File: src/rtl/serial_word_feeder_if.sv
// serial_word_feeder_if: word handshake in, serial bit stream out
//   word_in    parallel word, bit 0 serialized first
//   word_valid word_in is valid
//   word_ready feeder can accept a word this cycle
//   bit_out    serial bit toward the detector
//   bit_valid  bit_out holds a real data bit
//   bit_idx    index of the bit currently on bit_out
//   last_bit   bit_out is the final bit of its word
//   busy       a word is shifting or waiting in the hold buffer
interface serial_word_feeder_if #(
   parameter int WIDTH = 32,
   parameter int IDX_W = 5
);
   logic [WIDTH-1:0] word_in;
   logic             word_valid;
   logic             word_ready;
   logic             bit_out;
   logic             bit_valid;
   logic [IDX_W-1:0] bit_idx;
   logic             last_bit;
   logic             busy;
   modport master (output word_in, word_valid, input word_ready, bit_out, bit_valid, bit_idx, last_bit, busy);
   modport slave (input word_in, word_valid, output word_ready, bit_out, bit_valid, bit_idx, last_bit, busy);
endinterface

File: src/rtl/serial_word_feeder.sv
// serial_word_feeder: serializes WIDTH-bit words LSB-first with a one-word hold buffer
//   clk  rising-edge clock
//   rst  synchronous active-high reset
//   bus  serial_word_feeder_if.slave (word handshake in, registered bit stream out)
module serial_word_feeder #(
   parameter int WIDTH = 32,
   parameter int IDX_W = 5
) (
   input logic clk,
   input logic rst,
   serial_word_feeder_if.slave bus
);
   typedef enum logic {IDLE, SHIFT} state_t;
   state_t           state, state_nxt;
   logic [WIDTH-1:0] shreg, shreg_nxt, hold, hold_nxt;
   logic             hold_full, hold_full_nxt;
   logic [IDX_W-1:0] idx, idx_nxt;
   logic             accept, on_last;
   assign accept = bus.word_valid & ~hold_full;
   assign on_last = (state == SHIFT) && (idx == IDX_W'(WIDTH - 1));
   always_comb begin
      state_nxt = state;
      shreg_nxt = shreg;
      hold_nxt = hold;
      hold_full_nxt = hold_full;
      idx_nxt = idx;
      if (state == IDLE) begin
         if (accept) begin
            shreg_nxt = bus.word_in;
            idx_nxt = '0;
            state_nxt = SHIFT;
         end
      end else if (!on_last) begin
         shreg_nxt = shreg >> 1;
         idx_nxt = idx + IDX_W'(1);
         if (accept) begin
            hold_nxt = bus.word_in;
            hold_full_nxt = 1'b1;
         end
      end else if (hold_full) begin
         shreg_nxt = hold;
         idx_nxt = '0;
         hold_full_nxt = 1'b0;
      end else if (accept) begin
         // empty hold: the new word goes straight in so the stream has no gap
         shreg_nxt = bus.word_in;
         idx_nxt = '0;
      end else begin
         // clearing the shift register keeps bit_out at 0 while idle
         shreg_nxt = '0;
         idx_nxt = '0;
         state_nxt = IDLE;
      end
   end
   always_ff @(posedge clk) begin
      if (rst) begin
         state <= IDLE;
         shreg <= '0;
         hold <= '0;
         hold_full <= 1'b0;
         idx <= '0;
      end else begin
         state <= state_nxt;
         shreg <= shreg_nxt;
         hold <= hold_nxt;
         hold_full <= hold_full_nxt;
         idx <= idx_nxt;
      end
   end
   assign bus.word_ready = ~hold_full;
   assign bus.bit_out = shreg[0];
   assign bus.bit_valid = (state == SHIFT);
   assign bus.bit_idx = idx;
   assign bus.last_bit = on_last;
   assign bus.busy = (state == SHIFT) | hold_full;
endmodule
File: src/flat_wrapper.sv
// flat-port wrapper written by rule: the top's interface ports become plain ports
module serial_word_feeder_flat 
#(
   parameter int WIDTH = 32,
   parameter int IDX_W = 5
)
  (clk, rst, bus_word_in, bus_word_valid, bus_word_ready, bus_bit_out, bus_bit_valid, bus_bit_idx, bus_last_bit, bus_busy);
  serial_word_feeder_if #(.WIDTH(WIDTH), .IDX_W(IDX_W)) bus_i ();
  input logic clk;
  input logic rst;
  input wire logic [$bits(bus_i.word_in)-1:0] bus_word_in;
  input wire logic [$bits(bus_i.word_valid)-1:0] bus_word_valid;
  output wire logic [$bits(bus_i.word_ready)-1:0] bus_word_ready;
  output wire logic [$bits(bus_i.bit_out)-1:0] bus_bit_out;
  output wire logic [$bits(bus_i.bit_valid)-1:0] bus_bit_valid;
  output wire logic [$bits(bus_i.bit_idx)-1:0] bus_bit_idx;
  output wire logic [$bits(bus_i.last_bit)-1:0] bus_last_bit;
  output wire logic [$bits(bus_i.busy)-1:0] bus_busy;
  assign bus_i.word_in = bus_word_in;
  assign bus_i.word_valid = bus_word_valid;
  assign bus_word_ready = bus_i.word_ready;
  assign bus_bit_out = bus_i.bit_out;
  assign bus_bit_valid = bus_i.bit_valid;
  assign bus_bit_idx = bus_i.bit_idx;
  assign bus_last_bit = bus_i.last_bit;
  assign bus_busy = bus_i.busy;
  serial_word_feeder #(.WIDTH(WIDTH), .IDX_W(IDX_W)) u_core (.clk(clk), .rst(rst), .bus(bus_i));
endmodule
File: config.mk
export PLATFORM = asap7
export DESIGN_NAME = serial_word_feeder_flat
export DESIGN_NICKNAME = d
export VERILOG_FILES = /design/src/rtl/serial_word_feeder_if.sv /design/src/rtl/serial_word_feeder.sv /design/src/flat_wrapper.sv
export SDC_FILE = /design/constraint.sdc
export NUM_CORES = 1
export LEC_CHECK = 0
export BUFFER_PORTS_ARGS = -buffer_cell BUFx2_ASAP7_75t_R
export CORE_AREA = 0.5 0.5 10.8 11
export CORNER = TC
export CTS_BUF_LIST = BUFx16f_ASAP7_75t_R
export DETAILED_ROUTE_END_ITERATION = 10
export DIE_AREA = 0 0 11.3 11.5
export GPL_ROUTABILITY_DRIVEN = 0
export PLACE_DENSITY_LB_ADDON = 0.12
export SLEW_MARGIN = 10
export SYNTH_ARGS = -nofsm -noshare
export SYNTH_HDL_FRONTEND = slang
export SYNTH_SLANG_ARGS = --single-unit
File: constraint.sdc
# times in ps, capacitances in fF
create_clock -name clk -period 359 [get_ports clk]
set_input_delay 53.85 -clock clk [delete_from_list [all_inputs] [get_ports clk]]
set_output_delay 53.85 -clock clk [all_outputs]
set_load 5 [all_outputs]
**After elaboration in Yosys (flattened, before gate mapping)**

Index checks and enable logic that the tools add are counted.

- Output and inout bits: 10
- Input bits: 35
- Bits in registers: 71

- Mux-type cells: 14
- Reductions and logical operators: 5
- Bitwise gates (word level): 4
- Add/subtract/negate cells: 1
- Eq/ne operators: 1

Operators with widths:

| cell | count |
|---|---|
| 32-bit 2-to-1 mux | 5 |
| 5-bit 2-to-1 mux | 3 |
| 1-bit 2-to-1 mux | 6 |
| 5-bit by 1-bit adder with 5-bit output, second input constant | 1 |
| 5-bit == test, second input constant | 1 |
| 2-bit nonzero test | 2 |
| 3-bit AND reduction | 1 |
| 1-bit NOT | 2 |
| 2-bit AND reduction | 1 |
| 1-bit bitwise AND | 1 |
| 1-bit logical AND | 1 |
| 1-bit OR | 1 |

**Logic depth before layout (Yosys ltp)**

- Depth in word-level cells: 6
- Mapped depth: 7
- Depth with buffers taken out: 5

**Worst setup path before layout**

Ideal clock, no wire load.

- Kind: reg2reg
- From: reg u_core.hold_full
- To: reg u_core.shreg[10]
- Path buffers: 2
- Setup time: 21.6 ps
- Stages on the path, launching flop included: 7
- Path slack: 95.5 ps
- Arrival: 241.9 ps
- Cells stage by stage: DFFHQNx1 -> BUFx2 -> BUFx2 -> AND3x1 -> INVx1 -> OA211x2 -> AOI211x1

- Longest elaborated chain between the ends: 6
- Elaborated cells on any way between the ends: 7

Ends and longest elaborated chain:

| element | RTL line | RTL |
|---|---|---|
| start: declaration | serial_word_feeder.sv:16 | `logic hold_full, hold_full_nxt;` |
| start signal: assignment | serial_word_feeder.sv:66 | `hold_full <= hold_full_nxt;` |
| 1-bit NOT | serial_word_feeder.sv:19 | `assign accept = bus.word_valid & ~hold_full;` |
| 1-bit bitwise AND | serial_word_feeder.sv:19 |  |
| 32-bit 2-to-1 mux | serial_word_feeder.sv:44 | `end else if (accept) begin` |
| 32-bit 2-to-1 mux | serial_word_feeder.sv:40 | `end else if (hold_full) begin` |
| 32-bit 2-to-1 mux | serial_word_feeder.sv:33 | `end else if (!on_last) begin` |
| 32-bit 2-to-1 mux | serial_word_feeder.sv:27 | `if (state == IDLE) begin` |
| end signal: assignment | serial_word_feeder.sv:64 | `shreg <= shreg_nxt;` |
| end: declaration | serial_word_feeder.sv:15 | `logic [WIDTH-1:0] shreg, shreg_nxt, hold, hold_nxt;` |

Parallel ways exist; a longest one is shown, timed or not.
A chain may end at the register's enable or synchronous reset.

**Worst setup path in the final report**

- From: reg u_core.idx[0] (netlist: u_core.bus.bit_idx[0])
- To: out bus_last_bit

- Longest elaborated chain between the ends: 2

Ends and longest elaborated chain:

| element | RTL line | RTL |
|---|---|---|
| start: declaration | serial_word_feeder.sv:17 | `logic [IDX_W-1:0] idx, idx_nxt;` |
| start signal: assignment | serial_word_feeder.sv:67 | `idx <= idx_nxt;` |
| 5-bit == test | serial_word_feeder.sv:20 | `assign on_last = (state == SHIFT) && (idx == IDX_W'(WIDTH - 1));` |
| 1-bit logical AND | serial_word_feeder.sv:20 |  |
| end: declaration | flat_wrapper.sv:17 | `output wire logic [$bits(bus_i.last_bit)-1:0] bus_last_bit;` |

Every way passes these cells.

==> impl_metrics.ini <==
[drt]
wl_m2_um = 445
wl_um = 1100
post_drt_wl_per_cell_um = 1.91
drtPass1Iterations = 3
drt_iter0_markers = 106
antenna_left = 0
wl_m3_um = 543
maxUsedRoutingLayer = M5
dr_wl_m4_um = 95
num_vias = 4211
drc_errors = 0
post_drt_via_cell_ratio = 7.34

[logic_synthesis]
synth_warnings = 1
yosys.area_share.xor_xnor_pct = 0.557
syn_avg_cell_area_um2 = 0.122
synth-simple-area-share_pct = 19.1
synth_compound_area_share_pct = 32.8
ys_top_cells_by_count = DFFHQNx1, INVx1, OA211x2
synthCells = 471
synthAdderAreaFrac_pct = 0
ys.flop_type = DFFHQNx1
yosys.area.top_type = DFFHQNx1
synth_top_area_share_pct = 36.0
synthesis.nets = 506
synthTopCellsByArea = DFFHQNx1, OA211x2, AND3x1
ys_seq_area_share_pct = 36.0
synth_comb_area_leader = compound AO/OA/AOI/OAI gates
netlist_area_um2 = 57.6
async_flop_share_pct = 0
ys_ff_latch = 71
yosysMostFrequentCell = DFFHQNx1
ys_types = 25

[critical_path]
crit_path_max_incr_delay_ps = 66
cp_num_buf_inv = 2
arrival_ps = 271
start_kind = flip-flop
crit_type = flip-flop to output port
cp_cell_sequence = OR5x1 > OR2x2 > INVx4 > BUFx2
cp-end-kind = output port
path_max_fanout = 33
crit_family = simple AND/OR/NAND/NOR gates
slowest_stage = DFFHQNx1
cp.required_ps = 305

[clocking]
cts_buffers = 9
cts.sinks = 71
ctsRootBufferMaster = BUFx16f
clk_pin_slew_ps = 12
tritoncts = done
htree_levels = 3
cts.hold.buffers_added = 0
cts_setup_buffers = 0
ctsResizeCount = 0
clock_latency_ps = 47
cts.path.max_buffers = 2

[global_routing]
track_usage_pct = 10.9
grt_max_degree = 68
grt_pass1_vias = 4161
grt_remaining_overflow = 0
grt_pass1_wl_um = 1870

[placement]
port_buffers = 44
post-place-ws_ps = 74.4
dp_hpwl_um = 640

[pwr]
ir_worst_vdd_mv = 4.05
p_per_area_mw_per_mm2 = 11000
leakage_nw = 54.4

[floorplan]
ioPinCount = 45
dieArea_um2 = 130
die_height_um = 11.5
start_util_pct = 54.7
core_area_um2 = 105
rows = 38
die_x_um = 11.3

[final_layout]
multi_input_comb_area_um2 = 30.2
fillers = 583
antennaDiodeCount = 0
seq_area_um2 = 20.7
nNetsFinal = 528
syn_to_final_growth_pct = 11.8
drive_gt1_share_pct = 30.9

[timing]
finalCritPeriodShare_pct = 90.4
period_minus_slack_ps = 325
skew_ps = 4.06
tightestPinTransition_ps = 127
finalHoldViolations = 0
finalSetupViolCount = 0
rsz0062_at_grt = false
max_freq_ghz = 3.08
max_slew_margin_pct = 60.2
final.setup.tns_ps = 0
setup_slack_ps = 34.4
drv_slew = 0

[run]
maxCapViolCount = 0

[run_status]
outcome = finished, final reports clean

[worst_hold_path]
hp-class = input port to flip-flop
-- per-layer routing --
metal	GRT usage (%)	vias to the layer above
M1	-	1683
M2	25.8	2273
M3	21.9	226
M4	3.29	29
M5	2.00	0
M6	0	0
M7	0	-
-- through the flow --
stage / util (%) / power (mW) / hold WS (ps) / instance area [µm²] / cells
floorplan: - / 0.372 / 65.1 / 57.6 / 471
global placement: 57.5 / 0.389 / 67.1 / 60.5 / 558
detailed placement: 57.5 / 0.390 / 66.9 / 60.5 / 558
CTS: 61.1 / 0.709 / 40.2 / 64.4 / 574
global route: 61.1 / 0.724 / 41.5 / 64.4 / 574
finish: 61.1 / 0.707 / 40.9 / 64.4 / 574
-- kinds of logic after synthesis --
| logic type | Yosys count |
|---|---|
| xor+xnor | 2 |
| buf+inv | 113 |
| flops | 71 |
| compound gates | 163 |
| simple gates | 122 |
-- state kept, by name (all words and copies together), names as in the netlist --
signal                cells
u_core.bus.bit_idx        5
u_core.hold              32
u_core.hold_full          1
u_core.bus.bit_valid      1
u_core.shreg             32
-- report_power, final --
part	total [mW]	internal (mW)	switching, mW
Clock	0.323	0.213	0.109
Sequential	0.275	0.263	0.0122
Combinational	0.110	0.0523	0.0573
Total	0.707	0.529	0.179
-- layout by cell type, fill, tap and decap left out, types with 2 or more instances in the layout --
master,n
INVx3,2
OR5x1,2
BUFx16f,11
OA21x2,4
AND3x1,63
BUFx3,8
OR3x1,3
BUFx6f,3
INVx2,3
AO21x1,63
DFFHQNx1,70
NOR2x1,5
OA211x2,65
AND2x2,5
INVx1,68
NAND2x1,38
OR2x2,3
AOI211x1,30
BUFx2,44
-- path summary, 6_finish.rpt --
path / startpoint / end / slack, ps / cells past startpoint
hold / removal: bus_word_in[26] / u_core.hold[26]$_SDFFE_PP0P_ / 41 / 2
setup / recovery: u_core.bus.bit_idx[0]$_SDFFE_PP0P_ / bus_last_bit / 34 / 4
hold reg to reg: u_core.shreg[17]$_SDFFE_PP0P_ / u_core.shreg[17]$_SDFFE_PP0P_ / 68 / 2
setup reg to reg: u_core.bus.bit_idx[0]$_SDFFE_PP0P_ / u_core.hold[8]$_SDFFE_PP0P_ / 71 / 5
-- area by class of cell --
class                           instances  share of cell area (%)
Multi-Input combinational cell        287                    46.9
Sequential cell                        71                    32.2
Timing Repair Buffer                   55                    6.75
Clock buffer                           11                    5.48
Inverter                               69                    4.76
Tap cell                               76                    3.44
Clock inverter                          5                   0.498
No activity file was read; power rests on OpenSTA's default activity.
